Note: the PDK is modified. The flow below ran on IHP SG13G2 with a modified .lib file, in which the cells' delays, pin capacitances and power were randomly rescaled. The results are therefore not those of the original IHP SG13G2. The other PDK files (.lef, .gds, wire RC) are unchanged.

`src/rtl/recirculador_param.sv`:
```
// recirculador_param: routes LANES lanes to a registered forward or recirculate group under a debounced mode FSM.
// Optional define RECIRC_LANE_CHECK_EN adds the sticky lane_err misalignment flag.
module recirculador_param #(
    parameter int DATA_W = 8,
    parameter int LANES  = 4,
    parameter int HOLD   = 2,
    parameter int CNT_W  = 16
) (
    input  logic                    clk,
    input  logic                    reset_L,
    input  logic                    selector_IDLE,
    input  logic [LANES*DATA_W-1:0] data_in,
    input  logic [LANES-1:0]        valid_in,
    input  logic                    cnt_clr,
    output logic [LANES*DATA_W-1:0] data_fwd,
    output logic [LANES-1:0]        valid_fwd,
    output logic [LANES*DATA_W-1:0] data_rec,
    output logic [LANES-1:0]        valid_rec,
    output logic                    mode,
    output logic [CNT_W-1:0]        fwd_count
`ifdef RECIRC_LANE_CHECK_EN
    ,
    output logic                    lane_err
`endif
);
    localparam int HW = HOLD > 1 ? $clog2(HOLD) : 1;
    localparam int PW = $clog2(LANES + 1);

    logic [HW-1:0]           holdCnt;
    logic [LANES*DATA_W-1:0] masked;
    logic [PW-1:0]           pop;
    logic [CNT_W+PW-1:0]     sum;
    logic [CNT_W-1:0]        nextCount;

    // invalid lanes are zeroed so X never reaches either group
    always_comb begin
        masked = '0;
        pop    = '0;
        for (int i = 0; i < LANES; i++) begin
            masked[i*DATA_W +: DATA_W] = valid_in[i] ? data_in[i*DATA_W +: DATA_W] : '0;
            pop = pop + PW'(valid_in[i]);
        end
        sum       = {{PW{1'b0}}, fwd_count} + {{CNT_W{1'b0}}, pop};
        nextCount = sum > {{PW{1'b0}}, {CNT_W{1'b1}}} ? {CNT_W{1'b1}} : sum[CNT_W-1:0];
    end

    always_ff @(posedge clk or negedge reset_L) begin
        if (!reset_L) begin
            mode      <= 1'b0;
            holdCnt   <= '0;
            data_fwd  <= '0;
            valid_fwd <= '0;
            data_rec  <= '0;
            valid_rec <= '0;
            fwd_count <= '0;
        end else begin
            if (selector_IDLE != mode) begin
                if (holdCnt == HW'(HOLD - 1)) begin
                    mode    <= selector_IDLE;
                    holdCnt <= '0;
                end else begin
                    holdCnt <= holdCnt + 1'b1;
                end
            end else begin
                holdCnt <= '0;
            end
            data_fwd  <= mode ? masked : '0;
            valid_fwd <= mode ? valid_in : '0;
            data_rec  <= mode ? '0 : masked;
            valid_rec <= mode ? '0 : valid_in;
            fwd_count <= cnt_clr ? '0 : mode ? nextCount : fwd_count;
        end
    end

`ifdef RECIRC_LANE_CHECK_EN
    // a fresh misalignment outranks a same-edge clear
    always_ff @(posedge clk or negedge reset_L) begin
        if (!reset_L) lane_err <= 1'b0;
        else          lane_err <= (valid_in != '0 && valid_in != '1) || (lane_err && !cnt_clr);
    end
`endif
endmodule

```
`config.mk`:
```
export PLATFORM = ihp-sg13g2
export DESIGN_NAME = recirculador_param
export DESIGN_NICKNAME = d
export VERILOG_FILES = /design/src/rtl/recirculador_param.sv
export SDC_FILE = /design/constraint.sdc
export NUM_CORES = 1
export LEC_CHECK = 0
export ABC_CLOCK_PERIOD_IN_PS = 1860
export BUFFER_PORTS_ARGS = -buffer_cell sg13g2_buf_4
export CELL_PAD_IN_SITES_DETAIL_PLACEMENT = 0
export CELL_PAD_IN_SITES_GLOBAL_PLACEMENT = 2
export CORE_ASPECT_RATIO = 1.2
export CORE_MARGIN = 25
export CORE_UTILIZATION = 30
export CTS_CLUSTER_DIAMETER = 100
export CTS_CLUSTER_SIZE = 8
export DETAILED_ROUTE_END_ITERATION = 8
export LIB_FILES = /design/modified/sg13g2_stdcell_typ_1p20V_25C.lib
export PLACE_DENSITY = 0.8
export SETUP_SLACK_MARGIN = 0.4
export SYNTH_ARGS = -nofsm -noshare
export SYNTH_HDL_FRONTEND = slang
export SYNTH_SLANG_ARGS = --single-unit
```
`constraint.sdc`:
```
create_clock -name clk -period 1.86 [get_ports clk]
set_input_delay 0.186 -clock clk [delete_from_list [all_inputs] [get_ports clk]]
set_output_delay 0.186 -clock clk [all_outputs]
set_load 0.02 [all_outputs]
```
`ihp-sg13g2_excerpts/config.mk`:
```
# Excerpt of ihp-sg13g2/config.mk
# A value set with ?= is a default, which the design's own settings replace.
export DONT_USE_CELLS += \
sg13g2_lgcp_1 \
sg13g2_sighold \
sg13g2_slgcp_1 \
sg13g2_dfrbp_2
export IO_PLACER_V ?= Metal2
export IO_PLACER_H ?= Metal3
export CORE_MARGIN ?= 17.5
export PLACE_DENSITY ?= 0.65
export MIN_ROUTING_LAYER    ?= Metal2
export MAX_ROUTING_LAYER    ?= Metal5
```
`ihp-sg13g2_excerpts/tech.lef`:
```
# Excerpt of ihp-sg13g2/lef/sg13g2_tech.lef
LAYER Metal2
  TYPE ROUTING ;
  DIRECTION VERTICAL ;
  PITCH 0.48 ;
  WIDTH 0.20 ;
END Metal2
LAYER Metal3
  TYPE ROUTING ;
  DIRECTION HORIZONTAL ;
  PITCH 0.42 ;
  WIDTH 0.20 ;
END Metal3
LAYER Metal4
  TYPE ROUTING ;
  DIRECTION VERTICAL ;
  PITCH 0.48 ;
  WIDTH 0.20 ;
END Metal4
LAYER Metal5
  TYPE ROUTING ;
  DIRECTION HORIZONTAL ;
  PITCH 0.42 ;
  WIDTH 0.20 ;
END Metal5
# Excerpt of ihp-sg13g2/lef/sg13g2_stdcell.lef
SITE CoreSite
  CLASS CORE ;
  SIZE 0.48 BY 3.78 ;
END CoreSite
```
`ihp-sg13g2_excerpts/setRC.tcl`:
```
# Excerpt of ihp-sg13g2/setRC.tcl
# Resistance in kohm and capacitance in pF, per um of wire. Final timing uses extracted values instead.
set_layer_rc -layer Metal2 -resistance 2.53519E-03 -capacitance 1.69121E-04
set_layer_rc -layer Metal3 -resistance 1.54329E-03 -capacitance 1.82832E-04
set_layer_rc -layer Metal4 -resistance 6.31424E-04 -capacitance 1.66454E-04
set_layer_rc -layer Metal5 -resistance 6.84051E-04 -capacitance 8.57431E-05
set_wire_rc -signal -resistance 2.07259E-03 -capacitance 1.73072E-04
set_wire_rc -clock -resistance 2.48603E-03 -capacitance 1.44812E-04
```
`ihp-sg13g2_excerpts/modified/cells.lib`:
```
/* modified .lib (not the original values) */
/* Excerpt of the modified library that the flow read. It holds, for a selection of cell families,
   the type with the most total area after synthesis of run 1. It also covers part of the worst
   setup path after layout of run 1. Some of that path's arcs have their delay table, with only the
   index points near the path's slews and loads. Of an arc's conditions, only those that set its
   delay on the path are kept. The other tables are samples, cut to their first index points. Other
   cells, attributes and tables are omitted. */
/* /design/modified/sg13g2_stdcell_typ_1p20V_25C.lib (modified) */
library (sg13g2_stdcell_typ_1p20V_25C) {
  delay_model : table_lookup;
  capacitive_load_unit (1,pf);
  leakage_power_unit : "1pW";
  time_unit : "1ns";
  voltage_unit : "1V";
  input_threshold_pct_fall : 50;
  input_threshold_pct_rise : 50;
  nom_voltage : 1.2;
  output_threshold_pct_fall : 50;
  output_threshold_pct_rise : 50;
  slew_lower_threshold_pct_fall : 20;
  slew_lower_threshold_pct_rise : 20;
  slew_upper_threshold_pct_fall : 80;
  slew_upper_threshold_pct_rise : 80;
  power_lut_template (POWER_7x7ds1) {
    variable_1 : input_transition_time;
    variable_2 : total_output_net_capacitance;
  }
  lu_table_template (TIMING_DELAY_7x7ds1) {
    variable_1 : input_net_transition;
    variable_2 : total_output_net_capacitance;
  }
  power_lut_template (passive_POWER_7x1ds1) {
    variable_1 : input_transition_time;
  }
  cell (sg13g2_a221oi_1) {
    area : 14.5152;
    cell_leakage_power : 138.913;
    pin (Y) {
      direction : "output";
      function : "!((A1*A2)+(B1*B2)+C1)";
      timing () {
        related_pin : "A1";
        timing_sense : negative_unate;
        timing_type : combinational;
        when : "(A2 * B1 * !B2 * !C1)";
        cell_rise (TIMING_DELAY_7x7ds1) {
          index_1 ("0.0186, 0.0966, 0.174");
          index_2 ("0.001, 0.0234, 0.039");
          values ( \
            "0.135623, 0.390335, 0.56505", \
            "0.171624, 0.429006, 0.604156", \
            "0.19661, 0.458156, 0.633678" \
          );
        }
      }
      internal_power () {
        related_pin : "C1";
        rise_power (POWER_7x7ds1) {
          index_1 ("0.0186, 0.0966, 0.174");
          index_2 ("0.001, 0.0234");
          values ( \
            "0.00679139, 0.0073608", \
            "0.00653028, 0.0069253", \
            "0.00677556, 0.00693432" \
          );
        }
      }
    }
    pin (A1) {
      direction : "input";
      capacitance : 0.00246224;
    }
    pin (A2) {
      direction : "input";
      capacitance : 0.00249205;
    }
    pin (B1) {
      direction : "input";
      capacitance : 0.00242736;
    }
    pin (B2) {
      direction : "input";
      capacitance : 0.00250709;
    }
    pin (C1) {
      direction : "input";
      capacitance : 0.0023704;
    }
  }
  cell (sg13g2_and2_1) {
    area : 9.072;
    cell_leakage_power : 96.327;
    pin (X) {
      direction : "output";
      function : "(A*B)";
      internal_power () {
        related_pin : "B";
        rise_power (POWER_7x7ds1) {
          index_1 ("0.0186, 0.0966");
          index_2 ("0.001, 0.0234, 0.039");
          values ( \
            "0.0117605, 0.0123662, 0.0123698", \
            "0.0113895, 0.0119317, 0.0120767" \
          );
        }
      }
    }
    pin (A) {
      direction : "input";
      capacitance : 0.00269511;
    }
    pin (B) {
      direction : "input";
      capacitance : 0.00268829;
    }
  }
  cell (sg13g2_and4_1) {
    area : 14.5152;
    pin (X) {
      direction : "output";
      function : "(A*B*C*D)";
      timing () {
        related_pin : "A";
        timing_sense : positive_unate;
        timing_type : combinational;
        cell_rise (TIMING_DELAY_7x7ds1) {
          index_1 ("0.0966, 0.174, 0.3294");
          index_2 ("0.001, 0.0234, 0.039");
          values ( \
            "0.227299, 0.359313, 0.431182", \
            "0.266112, 0.399574, 0.471922", \
            "0.324709, 0.461354, 0.534067" \
          );
        }
      }
      timing () {
        related_pin : "C";
        timing_sense : positive_unate;
        timing_type : combinational;
        cell_rise (TIMING_DELAY_7x7ds1) {
          index_1 ("0.0186, 0.0966, 0.174");
          index_2 ("0.001, 0.0234");
          values ( \
            "0.21437, 0.345849", \
            "0.259096, 0.391033", \
            "0.293186, 0.426937" \
          );
        }
      }
    }
    pin (A) {
      direction : "input";
      capacitance : 0.00251196;
    }
    pin (B) {
      direction : "input";
      capacitance : 0.00264554;
    }
    pin (C) {
      direction : "input";
      capacitance : 0.00264066;
    }
    pin (D) {
      direction : "input";
      capacitance : 0.0026491;
    }
  }
  cell (sg13g2_and4_2) {
    area : 16.3296;
    pin (X) {
      direction : "output";
      function : "(A*B*C*D)";
      timing () {
        related_pin : "D";
        timing_sense : positive_unate;
        timing_type : combinational;
        cell_rise (TIMING_DELAY_7x7ds1) {
          index_1 ("0.0186, 0.0966");
          index_2 ("0.001, 0.0468");
          values ( \
            "0.265424, 0.421767", \
            "0.310628, 0.46756" \
          );
        }
      }
    }
    pin (A) {
      direction : "input";
      capacitance : 0.00251609;
    }
    pin (B) {
      direction : "input";
      capacitance : 0.00264213;
    }
    pin (C) {
      direction : "input";
      capacitance : 0.00263981;
    }
    pin (D) {
      direction : "input";
      capacitance : 0.00264693;
    }
  }
  cell (sg13g2_buf_1) {
    area : 7.2576;
    cell_leakage_power : 102.595;
    pin (X) {
      direction : "output";
      function : "A";
      timing () {
        related_pin : "A";
        timing_sense : positive_unate;
        timing_type : combinational;
        cell_rise (TIMING_DELAY_7x7ds1) {
          index_1 ("0.0186, 0.0966");
          index_2 ("0.001, 0.0234, 0.039");
          values ( \
            "0.0601381, 0.139531, 0.192258", \
            "0.100399, 0.180566, 0.233379" \
          );
        }
      }
    }
    pin (A) {
      direction : "input";
      capacitance : 0.00239919;
    }
  }
  cell (sg13g2_dfrbpq_1) {
    area : 48.9888;
    cell_leakage_power : 439.044;
    pin (Q) {
      direction : "output";
      function : "IQ";
    }
    pin (CLK) {
      direction : "input";
      capacitance : 0.00216035;
      internal_power () {
        rise_power (passive_POWER_7x1ds1) {
          index_1 ("0.0186, 0.0966, 0.174");
          values ( \
            "0.0121515, 0.0117266, 0.0117556" \
          );
        }
      }
    }
    pin (D) {
      direction : "input";
      capacitance : 0.0011073;
    }
    pin (RESET_B) {
      direction : "input";
      capacitance : 0.00396759;
    }
    ff (IQ,IQN) {
      clear : "RESET_B'";
      clocked_on : "CLK";
      next_state : "D";
    }
  }
  cell (sg13g2_dfrbpq_2) {
    area : 50.8032;
    pin (Q) {
      direction : "output";
      function : "IQ";
      timing () {
        related_pin : "CLK";
        timing_sense : non_unate;
        timing_type : rising_edge;
        cell_rise (TIMING_DELAY_7x7ds1) {
          index_1 ("0.0186, 0.0966");
          index_2 ("0.001, 0.0468, 0.078");
          values ( \
            "0.304812, 0.435426, 0.514703", \
            "0.373151, 0.503749, 0.582966" \
          );
        }
      }
    }
    pin (CLK) {
      direction : "input";
      capacitance : 0.00216767;
    }
    pin (D) {
      direction : "input";
      capacitance : 0.00111016;
    }
    pin (RESET_B) {
      direction : "input";
      capacitance : 0.00400196;
    }
    ff (IQ,IQN) {
      clear : "RESET_B'";
      clocked_on : "CLK";
      next_state : "D";
    }
  }
  cell (sg13g2_inv_1) {
    area : 5.4432;
    cell_leakage_power : 64.2633;
    pin (Y) {
      direction : "output";
      function : "!(A)";
      timing () {
        related_pin : "A";
        timing_sense : negative_unate;
        timing_type : combinational;
        cell_rise (TIMING_DELAY_7x7ds1) {
          index_1 ("0.0186, 0.0966, 0.174");
          index_2 ("0.001, 0.0234");
          values ( \
            "0.0306414, 0.126496", \
            "0.0593518, 0.189795", \
            "0.0736944, 0.239935" \
          );
        }
      }
    }
    pin (A) {
      direction : "input";
      capacitance : 0.00289612;
    }
  }
  cell (sg13g2_mux2_1) {
    area : 18.144;
    cell_leakage_power : 150.267;
    pin (X) {
      direction : "output";
      function : "(!S*A0)+(S*A1)";
      timing () {
        related_pin : "A0";
        timing_sense : positive_unate;
        timing_type : combinational;
        cell_rise (TIMING_DELAY_7x7ds1) {
          index_1 ("0.0186, 0.0966, 0.174");
          index_2 ("0.001, 0.0234");
          values ( \
            "0.0972031, 0.184091", \
            "0.140898, 0.228195", \
            "0.170631, 0.259027" \
          );
        }
      }
    }
    pin (A0) {
      direction : "input";
      capacitance : 0.00280836;
    }
    pin (A1) {
      direction : "input";
      capacitance : 0.00291346;
    }
    pin (S) {
      direction : "input";
      capacitance : 0.00510081;
    }
  }
  cell (sg13g2_nand2_1) {
    area : 7.2576;
    cell_leakage_power : 47.9349;
    pin (Y) {
      direction : "output";
      function : "!(A*B)";
    }
    pin (A) {
      direction : "input";
      capacitance : 0.00271277;
    }
    pin (B) {
      direction : "input";
      capacitance : 0.00279943;
    }
  }
  cell (sg13g2_nand3_1) {
    area : 9.072;
    pin (Y) {
      direction : "output";
      function : "!(A*B*C)";
      timing () {
        related_pin : "A";
        timing_sense : negative_unate;
        timing_type : combinational;
        cell_fall (TIMING_DELAY_7x7ds1) {
          index_1 ("0.0966, 0.174, 0.3294");
          index_2 ("0.001, 0.0234");
          values ( \
            "0.0777511, 0.243131", \
            "0.0959092, 0.282608", \
            "0.121124, 0.348552" \
          );
        }
      }
    }
    pin (A) {
      direction : "input";
      capacitance : 0.00270698;
    }
    pin (B) {
      direction : "input";
      capacitance : 0.00282892;
    }
    pin (C) {
      direction : "input";
      capacitance : 0.00280042;
    }
  }
  cell (sg13g2_nor2_1) {
    area : 7.2576;
    cell_leakage_power : 58.8757;
    pin (Y) {
      direction : "output";
      function : "!(A+B)";
      timing () {
        related_pin : "A";
        timing_sense : negative_unate;
        timing_type : combinational;
        cell_rise (TIMING_DELAY_7x7ds1) {
          index_1 ("0.0186, 0.0966");
          index_2 ("0.001, 0.0234");
          values ( \
            "0.0432063, 0.178105", \
            "0.0675789, 0.210161" \
          );
        }
      }
    }
    pin (A) {
      direction : "input";
      capacitance : 0.00316231;
    }
    pin (B) {
      direction : "input";
      capacitance : 0.00303582;
    }
  }
  cell (sg13g2_o21ai_1) {
    area : 9.072;
    cell_leakage_power : 83.5824;
    pin (Y) {
      direction : "output";
      function : "!((A1+A2)*B1)";
      timing () {
        related_pin : "A1";
        timing_sense : negative_unate;
        timing_type : combinational;
        cell_rise (TIMING_DELAY_7x7ds1) {
          index_1 ("0.0186, 0.0966, 0.174");
          index_2 ("0.001, 0.0234, 0.039");
          values ( \
            "0.0989254, 0.330968, 0.489856", \
            "0.141115, 0.378927, 0.538235", \
            "0.168548, 0.419972, 0.579863" \
          );
        }
      }
    }
    pin (A1) {
      direction : "input";
      capacitance : 0.00364127;
    }
    pin (A2) {
      direction : "input";
      capacitance : 0.00360785;
    }
    pin (B1) {
      direction : "input";
      capacitance : 0.0034664;
    }
  }
  cell (sg13g2_or2_1) {
    area : 9.072;
    cell_leakage_power : 65.4901;
    pin (X) {
      direction : "output";
      function : "(A+B)";
      timing () {
        related_pin : "A";
        timing_sense : positive_unate;
        timing_type : combinational;
        cell_rise (TIMING_DELAY_7x7ds1) {
          index_1 ("0.0186, 0.0966");
          index_2 ("0.001, 0.0234, 0.039");
          values ( \
            "0.060876, 0.132128, 0.179036", \
            "0.101013, 0.17283, 0.219795" \
          );
        }
      }
    }
    pin (A) {
      direction : "input";
      capacitance : 0.00190094;
    }
    pin (B) {
      direction : "input";
      capacitance : 0.00176878;
    }
  }
  cell (sg13g2_xnor2_1) {
    area : 14.5152;
    cell_leakage_power : 116.86;
    pin (Y) {
      direction : "output";
      function : "!(A^B)";
      timing () {
        related_pin : "A";
        timing_sense : non_unate;
        timing_type : combinational;
        cell_rise (TIMING_DELAY_7x7ds1) {
          index_1 ("0.0186, 0.0966");
          index_2 ("0.001, 0.0234, 0.039");
          values ( \
            "0.0968251, 0.331819, 0.491898", \
            "0.145849, 0.389078, 0.549805" \
          );
        }
      }
    }
    pin (A) {
      direction : "input";
      capacitance : 0.00500339;
    }
    pin (B) {
      direction : "input";
      capacitance : 0.0045286;
    }
  }
}
```
(results with the modified .lib)
* Use of the excerpt's cells after synthesis of run 1
Cells by type:
- dfrbpq_1 | count 90, total area 4409.0 um^2
- and2_1 | count 75, total area 680.4 um^2
- a221oi_1 | count 13, total area 188.7 um^2
- inv_1 | count 14, total area 76.2 um^2
- and4_1 | count 5, total area 72.6 um^2
- nand2_1 | count 10, total area 72.6 um^2
- nor2_1 | count 10, total area 72.6 um^2
- o21ai_1 | count 7, total area 63.5 um^2
- xnor2_1 | count 4, total area 58.1 um^2
- buf_1 | count 7, total area 50.8 um^2
- nand3_1 | count 4, total area 36.3 um^2
- mux2_1 | count 1, total area 18.1 um^2
- or2_1 | count 2, total area 18.1 um^2
- and4_2 | count 1, total area 16.3 um^2
- types not in the excerpt (10) | count 33, total area 372.0 um^2
- total | count 276, total area 6205.2 um^2

* Worst setup path after layout of run 1, arc by arc
With extracted wires. A load is pins plus wire; the timer also models wire resistance, so a delay can differ from the table's value at that load.
Start of the path: kind reg2reg, clock arrival at the launching flip-flop 0.3656 ns
Arc by arc:
- dfrbpq_2 | arc CLK to Q, edge in and out rise to rise, wire delay to the input 0.0000 ns, input slew 0.0365 ns, fanout 2, load capacitance 0.0061 pF, cell delay 0.3351 ns, arrival at the output 0.7007 ns
- and4_2 | arc D to X, edge in and out rise to rise, wire delay to the input 0.0000 ns, input slew 0.0512 ns, fanout 2, load capacitance 0.0106 pF, cell delay 0.3172 ns, arrival at the output 1.0179 ns
- and4_1 | arc C to X, edge in and out rise to rise, wire delay to the input 0.0002 ns, input slew 0.0875 ns, fanout 2, load capacitance 0.0098 pF, cell delay 0.3056 ns, arrival at the output 1.3236 ns
- and4_1 | arc A to X, edge in and out rise to rise, wire delay to the input 0.0001 ns, input slew 0.1015 ns, fanout 4, load capacitance 0.0147 pF, cell delay 0.3107 ns, arrival at the output 1.6344 ns
- nand3_1 | arc A to Y, edge in and out rise to fall, wire delay to the input 0.0001 ns, input slew 0.1322 ns, fanout 1, load capacitance 0.0052 pF, cell delay 0.1190 ns, arrival at the output 1.7535 ns
- a221oi_1 | arc A1 to Y, edge in and out fall to rise, wire delay to the input 0.0000 ns, input slew 0.0928 ns, fanout 1, load capacitance 0.0027 pF, cell delay 0.1898 ns, arrival at the output 1.9434 ns
End of the path: arrival 1.9434 ns, data required time 1.9613 ns, path slack 0.0179 ns

(results with the modified .lib)
==> summary.md, run 1 <==
| Metric | Value |
|---|---|
| Layout cell share with drive strength beyond 1 | approximately 37% |
| Slew @ Worst Pin | ~0.3 ns |
| Skew-Pair Late Insertion Delay | between 0.3 and 0.4 ns |
| Die span in y | a little over 200 microns |
| Setup TNS | 0 ns |
| Largest net degree at the start of global routing | 17 |
| #FFs+latches synth | 90 |
| Nets | 533 |
| Most used DFF post-synth | dfrbpq_1 |
| Yosys warning count | 1 |
| # Taps | 0 |
| # DRC | 0 |
| Post-synth top area cell | dfrbpq_1 |
| CP max FO | 4 |
| Layout Utilization | 47.8% |
| Reg area | between 0.004 and 0.005 sq mm |
| Period utilisation layout | 99.0% |
| Footprint of the multi-input gates | 0.00171 sq mm |
| Max-fanout violation count | 1 |
| Dpl hpwl | roughly 11000 microns |
| TritonCTS Sinks | 90 |
| Top cells by area, synth | dfrbpq_1 (71%), and2_1 (11%), a221oi_1 (3.0%) |
| Vias in the first global route | around 2.8k |
| Netlist cell types | 24 |
| RSZ-0062 raised after global routing | yes |
| Min-Delay Path Class | in2reg |
| Rows | 41 |
| Leakage power | between 600 and 700 nW |
| Core region area | around 0.020 sq mm |
| Slowest-stage cell, CP | dfrbpq_2 |
| Final WL | approximately 14000 microns |
| Power density over cell area | roughly 710 mW/mm^2 |
| Die ar. | 0.0376 sq mm |
| Most common cell on crit path | and4_1 |
| Synth Net Count | about 320 |
| CTS tree | built |
| Fillers | about 1.1k |
| CP delay by family, top | simple AND/OR/NAND/NOR gates |
| Largest stage delay, worst path | roughly 0.34 ns |
| Root Buffer | buf_8 |
| Most instantiated cells after synthesis | dfrbpq_1 (90), and2_1 (75), inv_1 (14) |
| CP bufs+invs | 0 |
| IO Count | about 130 |
| Via/cell ratio | about 5.2 |
| I/O Buffers | 128 |
| Max-slew headroom | 87.9% |
| Failing checks | fanout limit |
| Initial antenna violation count | 0 |
| Syn Area/Cell | 22.5 sq um |
| Layout area overhead | 55.9% |
| Crit end category | flop |
| First-pass GRT wire length | 21000 microns |
| Setup Viol. Count Final | 0 |
| TritonCTS buffer count | 17 |
| Worst Clk Skew | about 0.010 ns |
| Drt first pass iters | 4 |
| First DRT Iteration DRCs | 83 |
| N_diodes | 0 |
| DIE WIDTH | 181 microns |
| Post-synth top area share | a little under three quarters |
| Count leader, synth | dfrbpq_1 |
| Crit path cell chain | and4_2 -> and4_1 -> and4_1 -> nand3_1 -> a221oi_1 |
| Gate Count Post-Synth | 276 |
| Clock Path Buffers | 2 |
| GR Overflow Total | 0 |
| Post-Syn Area | just over 0.006 sq mm |
| # Max-Cap Violations | 0 |
| Setup crit start kind | flop |
| Peak VDD IR | between 10000 and 15000 uV |
| Fmax | around 0.54 GHz |
| Antenna Nets Post-Route | 0 |
| Sequential cell area fraction in the yosys report | a little under three quarters |
| Power, Total | 6.88 mW |
| Vias | between 2k and 3k |
| All-Layer GR Usage | approximately 5.2% |
| Endpoints failing hold | 0 |
| WP data required | 1.96 ns |
| Starting density of the core | between 30% and 40% |
| Gpl congestion | around 0.55 |
| CTS HTree Levels | 4 |
| WL/cell | around 28 microns |
| Critical path class | reg2reg |
| Final Max Tran Viols | 0 |
| Crit path time final | ~1.8 ns |
| CTS clk-pin slew, worst paths | 0.04 ns |
| Worst Path Arrival | between 1.5 and 2 ns |
| Status | complete, but fails checks |
[stage by stage]
stage	hold WS (ns)	setup slack [ns]	cell area [sq um]	std cells
2_1_floorplan	0.277	-0.0762	6230	276
3_3_place_gp	0.423	0.0253	8370	445
3_5_place_dp	0.424	-0.0190	8370	445
4_1_cts	0.0114	0.0107	9350	487
5_1_grt	0.000756	-0.0609	9670	506
6_report	0.0384	0.0179	9670	506
[worst paths after layout]
kind                         startpoint       endpoint  slack [ns]  depth (start not counted)
min in group asynchronous       reset_L   fwd_count[2]        0.14                          1
max in group asynchronous       reset_L   data_rec[10]        1.14                          3
hold reg to reg                 holdCnt        holdCnt        0.49                          1
setup reg to reg           fwd_count[6]  fwd_count[14]        0.02                          5
setup / recovery           fwd_count[6]  fwd_count[14]        0.02                          5
hold / removal              data_in[26]   data_fwd[26]        0.04                          2
[layout by cell type (no fill, tap or decap), types with 2 or more instances in the layout]
master / synthesis / layout
a221oi_1: 13 / 13
and3_1: 6 / 5
nor2_2: 0 / 3
a21o_1: 2 / 2
nand3_1: 4 / 4
and2_1: 75 / 75
inv_1: 14 / 13
nand4_1: 5 / 5
a21oi_1: 6 / 3
buf_8: 0 / 4
dfrbpq_2: 0 / 12
buf_4: 2 / 128
nor2_1: 10 / 7
nor4_2: 1 / 3
nor2b_1: 3 / 3
nand2_2: 0 / 3
o21ai_1: 7 / 7
buf_2: 0 / 11
nand2_1: 10 / 7
or2_1: 2 / 2
dfrbpq_1: 90 / 78
and4_1: 5 / 5
nor3_1: 4 / 3
dlygate4sd3_1: 0 / 11
xnor2_1: 4 / 4
a21oi_2: 0 / 3
buf_16: 0 / 16
buf_1: 7 / 69
[state kept, by name, summed over array words and instances (netlist names)]
name and count:
data_fwd 32, data_rec 32, fwd_count 16, holdCnt 1, mode 1, valid_fwd 4, valid_rec 4
[metal layers]
metal	GRT usage (%)	part of all wire (%)	wire length (microns)	vias to the layer above
Metal1	-	-	-	1454
Metal2	13.3	56	7890	1164
Metal3	8.00	44	6180	34
Metal4	0	0.79	112	2
Metal5	0	0.042	6	-
[cells by family (layout without fill, tap and decap cells)]
| family | Yosys count | after routing | share of synthesized area, % |
|---|---|---|---|
| muxes | 1 | 1 | 0.292 |
| DFF | 90 | 90 | 71.1 |
| and+or+nand+nor | 130 | 130 | 19.9 |
| buffers and inverters | 23 | 253 | 2.51 |
| AOI/OAI and AO/OA | 28 | 28 | 5.35 |
| xor gates and xnor gates | 4 | 4 | 0.936 |
[cell type report]
| cell class | count | share of cell area [%] |
|---|---|---|
| clock buffer | 32 | 8.87 |
| inverter | 14 | 0.806 |
| multi-input combinational | 163 | 17.6 |
| sequential | 90 | 45.8 |
| timing repair buffer | 207 | 26.9 |
[power by group]
group	internal [mW]	switching [mW]	total (mW)
Sequential	3.30	0.0712	3.37
Clock	1.82	0.556	2.37
Combinational	0.662	0.477	1.14
[repair_timing]
| action | CTS | global route |
|---|---|---|
| pin swaps | 14 | 15 |
| resized for setup | 12 | 20 |
| endpoints found under the setup margin | 46 | 38 |
| endpoints found under the hold margin | 0 | 16 |
| hold buffers | 0 | 11 |
| setup buffers | 10 | 8 |
(Power assumes the default switching activity.)
==> run 2: changes to the inputs <==
--- a/config.mk
+++ b/config.mk
@@ -15,6 +15,7 @@
 export CTS_CLUSTER_DIAMETER = 100
 export CTS_CLUSTER_SIZE = 8
 export DETAILED_ROUTE_END_ITERATION = 8
+export GPL_TIMING_DRIVEN = 0
 export LIB_FILES = /design/modified/sg13g2_stdcell_typ_1p20V_25C.lib
 export PLACE_DENSITY = 0.8
 export SETUP_SLACK_MARGIN = 0.4
(results with the modified .lib)
==> run 2 against run 1 <==
The run ends with fanout limit, setup timing unresolved. Register-to-register slack got worse by 0.04 ns. First-iteration DRC count increased by 36%. Wire length increased by 4.5%. Non-clock buffer count decreased by 11. Utilization decreased by 0.22 points. Clock skew decreased by 0.0036 ns. Worst setup slack got worse by 0.042 ns. Global-route usage increased by 0.25 points. Final area decreased by 0.45%. Via count increased by 2.1%. Sequential power about the same. Flip-flop and latch count unchanged. Critical path type unchanged. Largest cell class unchanged. Highest routed layer is now Metal4.
==> summary.md, run 2 (synthesized netlist as in run 1, its figures left out) <==
| Metric | Value |
|---|---|
| Gpl congestion | 0.545 (-0.42%) |
| CTS HTree Levels | 4 (unchanged) |
| Nets | 522 (-2.1%) |
| Setup WS pre-CTS | -0.223 ns (-0.204 ns) |
| Top Usage Layer GRT | Metal2 |
| Fmax | 0.531 GHz (-2.2%) |
| Dpl hpwl | 11400 microns (+1.0%) |
| First DRT Iteration DRCs | 113 (+36%) |
| Die span in y | 208 microns (unchanged) |
| Setup crit start kind | flop |
| CTS tree | built |
| Placed Cells incl. Taps | 431 (-3.1%) |
| Root Buffer | buf_8 |
| Max-slew headroom | 86.6% (-1.3 points) |
| Drt first pass iters | 4 (unchanged) |
| Non-Filler Instances | 495 (-2.2%) |
| Power density over cell area | 721 mW/mm^2 (+1.4%) |
| Commonest non-fill, non-tap cell in the layout | buf_4 |
| Final WL | 14800 microns (+4.5%) |
| Layout area overhead | 55.2% |
| WHS | 0.0142 ns (-0.0241 ns) |
| Worst Clk Skew | 0.00646 ns (-0.00362 ns) |
| WL/cell | 30.0 microns (+6.8%) |
| Crit path time final | 1.88 ns (+0.0420 ns) |
| Crit end category | flop |
| WL Metal3 | 6510 microns (+5.4%) |
| CTS clk-pin slew, worst paths | 0.04 ns (about the same) |
| TritonCTS buffer count | 17 (unchanged) |
| Metal2 GRT Util | 13.8% (+0.57 points) |
| Biggest registers after layout | data_fwd: 32 flops, data_rec: 32 flops, fwd_count: 16 flops |
| Failing checks | fanout limit, setup timing |
| Leakage power | 653 nW (+0.17%) |
| Metal4 wire length | 129 microns (+15%) |
| Layout cell share with drive strength beyond 1 | 39.0% (+2.0 points) |
| DIE WIDTH | 181 microns (unchanged) |
| Via/cell ratio | 5.47 (+4.4%) |
| Period utilisation layout | 101% (+2.3 points) |
| Skew-Pair Late Insertion Delay | 0.37 ns (about the same) |
| Largest net degree at the start of global routing | 17 (unchanged) |
| RSZ-0062 raised after global routing | yes |
| Core region area | 0.0202 sq mm (unchanged) |
| GR Util Metal4 | 0% (unchanged) |
| Worst reg2reg setup slack | -0.02 ns (-0.04 ns) |
| CP max FO | 4 (unchanged) |
| Clock Path Buffers | 2 (unchanged) |
| # DRC | 0 (unchanged) |
| Vias | 2710 (+2.1%) |
| Initial antenna violation count | 0 (unchanged) |
| Hold depth | 2 (unchanged) |
| Most frequent cells in the layout | buf_4 (129), dfrbpq_1 (77), and2_1 (75) |
| Max-fanout violation count | 1 (unchanged) |
| Worst Reg-to-Reg Cells | 5 (unchanged) |
| Worst Path Arrival | 2.03 ns (+0.09 ns) |
| Starting density of the core | 30.7% (unchanged) |
| Slew @ Worst Pin | 0.337 ns (+0.0337 ns) |
| Design area | 0.00963 sq mm (-0.45%) |
| Antenna Nets Post-Route | 0 (unchanged) |
| I/O Buffers | 127 (-0.78%) |
| GR Overflow Total | 0 (unchanged) |
| Min-delay src | cnt_clr |
| Setup Viol. Count Final | 2 (+2) |
| Peak VDD IR | 13000 uV (+29%) |
| Hold worst-path end | fwd_count[4] |
| Fillers | 1152 (+0.70%) |
| Footprint of the multi-input gates | 0.00169 sq mm (-0.85%) |
| GR Layer Usage Metal3 | 8.45% (+0.45 points) |
| IO Count | 129 (unchanged) |
| Reg area | 0.00443 sq mm (about the same) |
| N_diodes | 0 (unchanged) |
| Die ar. | 0.0376 sq mm (unchanged) |
| Critical R2R Launch | fwd_count[5] |
| Final Max Tran Viols | 0 (unchanged) |
| WP data required | 2.01 ns (+0.05 ns) |
| TritonCTS Sinks | 90 (unchanged) |
| # Taps | 0 (unchanged) |
| DP Area | 0.00828 sq mm (-1.1%) |
| Rows | 41 (unchanged) |
| Layout Utilization | 47.6% (-0.22 points) |
| Power, Total | 6.95 mW (+0.93%) |
| Vias in the first global route | 2846 (+3.2%) |
| Min-Delay Path Class | in2reg |
| Slack of the critical path | -0.0242 ns (-0.0420 ns) |
| Wl on Metal2 | 8190 microns (+3.7%) |
| Critical path class | reg2reg |
| First-pass GRT wire length | 22000 microns (+4.9%) |
| Status | complete, but fails checks |
| # Max-Cap Violations | 0 (unchanged) |
| Setup TNS | -0.0364 ns (-0.0364 ns) |
| R2R Path End | fwd_count[13] |
| Endpoints failing hold | 0 (unchanged) |
| All-Layer GR Usage | 5.41% (+0.25 points) |
==> run 2: cell count changes in the layout (fill, tap and decap cells not counted), sizes merged <==
cell and change:
buf -6, dlygate4sd3 -5
==> run 2: worst max-delay path by stage <==
stage                       startpoint       endpoint  slack (ns)
after floorplan           fwd_count[3]  fwd_count[13]       -0.08
after global placement    fwd_count[3]  fwd_count[13]       -0.19
after detailed placement   valid_in[3]  fwd_count[11]       -0.22
after CTS                 fwd_count[5]  fwd_count[13]       -0.02
after global routing      fwd_count[5]  fwd_count[14]       -0.08
final                     fwd_count[5]  fwd_count[13]       -0.02
==> run 2: report_power, final <==
part	total, mW	internal [mW]	switching (mW)
Clock	2.39	1.82	0.572
Combinational	1.19	0.702	0.485
Sequential	3.37	3.30	0.0709
Total	6.95	5.82	1.13
==> run 2: repair_timing <==
item	CTS	global route
setup buffers	23	3
endpoints found under the setup margin	72	67
hold buffers	0	6
hold endpoints to repair	0	7
resized for setup	26	14
pin swaps	24	10
==> run 2: area by class of cell <==
type | instances | share of cell area [%]
buffer | 9 | 1.36
clock buffer | 32 | 8.91
multi-input combinational | 163 | 17.6
inverter | 14 | 0.810
sequential | 90 | 46.0
timing repair buffer | 187 | 25.3
==> run 2: worst max-delay path, cell delays in order, from the launching register on <==
cell,delay (ns)
dfrbpq_2,0.35
and4_2,0.32
and4_1,0.31
and4_2,0.36
and4_1,0.29
nor3_1,0.04
==> run 2: routing by layer <==
metal   share of wire, %  up-vias
Metal1                 -     1440
Metal5                 0        -
Metal3                44       35
Metal4              0.87        0
Metal2                55     1235
==> run 3: changes to the inputs <==
--- a/config.mk
+++ b/config.mk
@@ -18,7 +18,7 @@
 export GPL_TIMING_DRIVEN = 0
 export LIB_FILES = /design/modified/sg13g2_stdcell_typ_1p20V_25C.lib
 export PLACE_DENSITY = 0.8
-export SETUP_SLACK_MARGIN = 0.4
+export SKIP_CTS_REPAIR_TIMING = 1
 export SYNTH_ARGS = -nofsm -noshare
 export SYNTH_HDL_FRONTEND = slang
 export SYNTH_SLANG_ARGS = --single-unit
==> constraint.sdc (replaced) <==
create_clock -name clk -period 1.86 [get_ports clk]
set_input_delay 0.186 -clock clk [delete_from_list [all_inputs] [get_ports clk]]
set_output_delay 0.186 -clock clk [all_outputs]
set_load 0.01 [all_outputs]
(results with the modified .lib)
==> run 3 against run 2 <==
The flow still finishes with violations (fanout limit, setup timing). Power down 3.1%. Combinational power decreased by 17%. Register-to-register slack lost 0.12 ns. Sequential share of layout area up 1.2 points. Wire length down 0.55%. Non-clock buffer count shrank 5. First-iteration DRC count decreased by 3.5%. Global-route usage decreased by 0.096 points. Flip-flop and latch count stayed put. Critical path type unchanged. Critical endpoint is now fwd_count[14].
==> summary.md, run 3 (synthesized netlist as in run 1, its figures left out) <==
| Metric | Value |
|---|---|
| Status | complete, but fails checks |
| Failing checks | fanout limit, setup timing |
| Max-fanout violation count | 1 (unchanged) |
| CTS tree | built |
| Worst Clk Skew | 0.00596 ns (-0.000501 ns) |
| Period utilisation layout | 108% (+6.6 points) |
| Initial antenna violation count | 0 (unchanged) |
| Max-slew headroom | 87.3% (+0.73 points) |
| Crit path launch | fwd_count[3] |
| Gpl congestion | 0.556 (+2.0%) |
| Root Buffer | buf_8 |
| Biggest registers after layout | data_fwd: 32 flops, data_rec: 32 flops, fwd_count: 16 flops |
| Slack of the critical path | -0.146 ns (-0.122 ns) |
| Drt first pass iters | 4 (unchanged) |
| Via/cell ratio | 5.36 (-2.1%) |
| Non-Filler Instances | 489 (-1.2%) |
| Worst reg2reg setup slack | -0.15 ns (-0.12 ns) |
| Antenna Nets Post-Route | 0 (unchanged) |
| Slew @ Worst Pin | 0.319 ns (-0.0183 ns) |
| Setup WS pre-CTS | -0.320 ns (-0.0964 ns) |
| CTS clk-pin slew, worst paths | 0.04 ns (about the same) |
| DP Area | 0.00827 sq mm (about the same) |
| Final Max Tran Viols | 0 (unchanged) |
| Endpoints failing hold | 0 (unchanged) |
| Core region area | 0.0202 sq mm (unchanged) |
| Peak VDD IR | 12400 uV (-5.0%) |
| CP max FO | 6 (+2) |
| I/O Buffers | 127 (unchanged) |
| Nets | 517 (-0.96%) |
| WHS | 0.0350 ns (+0.0208 ns) |
| TritonCTS Sinks | 90 (unchanged) |
| Commonest non-fill, non-tap cell in the layout | buf_4 |
| # DRC | 0 (unchanged) |
| Rows | 41 (unchanged) |
| Starting density of the core | 30.7% (unchanged) |
| Layout Utilization | 46.2% (-1.4 points) |
| # Taps | 0 (unchanged) |
| Final WL | 14700 microns (-0.55%) |
| Fmax | 0.498 GHz (-6.1%) |
| CTS HTree Levels | 4 (unchanged) |
| Placed Cells incl. Taps | 433 (+0.46%) |
| Vias in the first global route | 2689 (-5.5%) |
| IO Count | 129 (unchanged) |
| Worst Path Arrival | 2.11 ns (+0.08 ns) |
| TritonCTS buffer count | 17 (unchanged) |
| First DRT Iteration DRCs | 109 (-3.5%) |
| Setup crit start kind | flop |
| Die span in y | 208 microns (unchanged) |
| First-pass GRT wire length | 21200 microns (-3.6%) |
| Leakage power | 662 nW (+1.3%) |
| Critical path class | reg2reg |
| Most frequent cells in the layout | buf_4 (131), dfrbpq_1 (83), and2_1 (74) |
| WP data required | 1.97 ns (-0.04 ns) |
| Die ar. | 0.0376 sq mm (unchanged) |
| N_diodes | 0 (unchanged) |
| Vias | 2621 (-3.3%) |
| Clock Path Buffers | 2 (unchanged) |
| Min-Delay Path Class | in2reg |
| All-Layer GR Usage | 5.31% (-0.096 points) |
| RSZ-0062 raised after global routing | yes |
| Crit path time final | 2.01 ns (+0.122 ns) |
| GR Overflow Total | 0 (unchanged) |
| Layout area overhead | 50.8% |
| Layout cell share with drive strength beyond 1 | 33.5% (-5.5 points) |
| Power density over cell area | 719 mW/mm^2 (-0.28%) |
| Dpl hpwl | 11800 microns (+2.8%) |
| Crit end category | flop |
| WL/cell | 30.2 microns (+0.67%) |
| Largest net degree at the start of global routing | 17 (unchanged) |
| # Max-Cap Violations | 0 (unchanged) |
| Min-delay src | data_in[24] |
| Design area | 0.00936 sq mm (-2.8%) |
| DIE WIDTH | 181 microns (unchanged) |
| Skew-Pair Late Insertion Delay | 0.38 ns (about the same) |
| Critical R2R Launch | fwd_count[3] |
| Setup Viol. Count Final | 10 (+8) |
==> run 3: cell count changes in the layout (fill, tap and decap cells not counted), sizes merged <==
cell,before,now
dlygate4sd3,6,1
buf,222,221
==> run 3: worst paths after layout <==
kind	to	cells past startpoint
max	fwd_count[14]	5
min	data_rec[24]	2
max reg2reg	fwd_count[14]	5
min reg2reg	holdCnt	1
max in group asynchronous	fwd_count[3]	4
min in group asynchronous	valid_fwd[2]	2
==> run 3: metrics by stage <==
step | TNS (ns) | power, mW
3_3_place_gp | -2.21 | 4.30
3_5_place_dp | -3.01 | 4.37
4_1_cts | -3.50 | 6.76
2_1_floorplan | -0.0746 | 3.72
6_report | -0.457 | 6.73
5_1_grt | -2.04 | 6.95
==> run 3: worst max-delay path, cell delays in order (launching register included) <==
cell and delay, ns:
dfrbpq_2 0.38, and4_2 0.36, and4_1 0.32, and4_1 0.36
nand3_1 0.12, a221oi_1 0.20
==> run 3: layout make-up <==
class	instances	area, sq um
repair buffers	184	2290
fillers	1176	10900
inverters	14	78.0
clock buffers	31	851
flip-flops and latches	90	4420
plain buffers	7	65.3
multi-input cells	163	1650
==> run 3: power breakdown <==
part	switching (mW)	internal (mW)
clock	0.568	1.81
combinational	0.379	0.608
sequential	0.0700	3.29
==> run 3: layer usage <==
metal / routed length [microns] / share of wire (%) / track usage (%) / vias up
Metal1: - / - / - / 1425
Metal2: 8270 / 56 / 13.7 / 1167
Metal3: 6330 / 43 / 8.23 / 29
Metal4: 146 / 0.99 / 0 / 0
Metal5: 0 / 0 / 0 / -
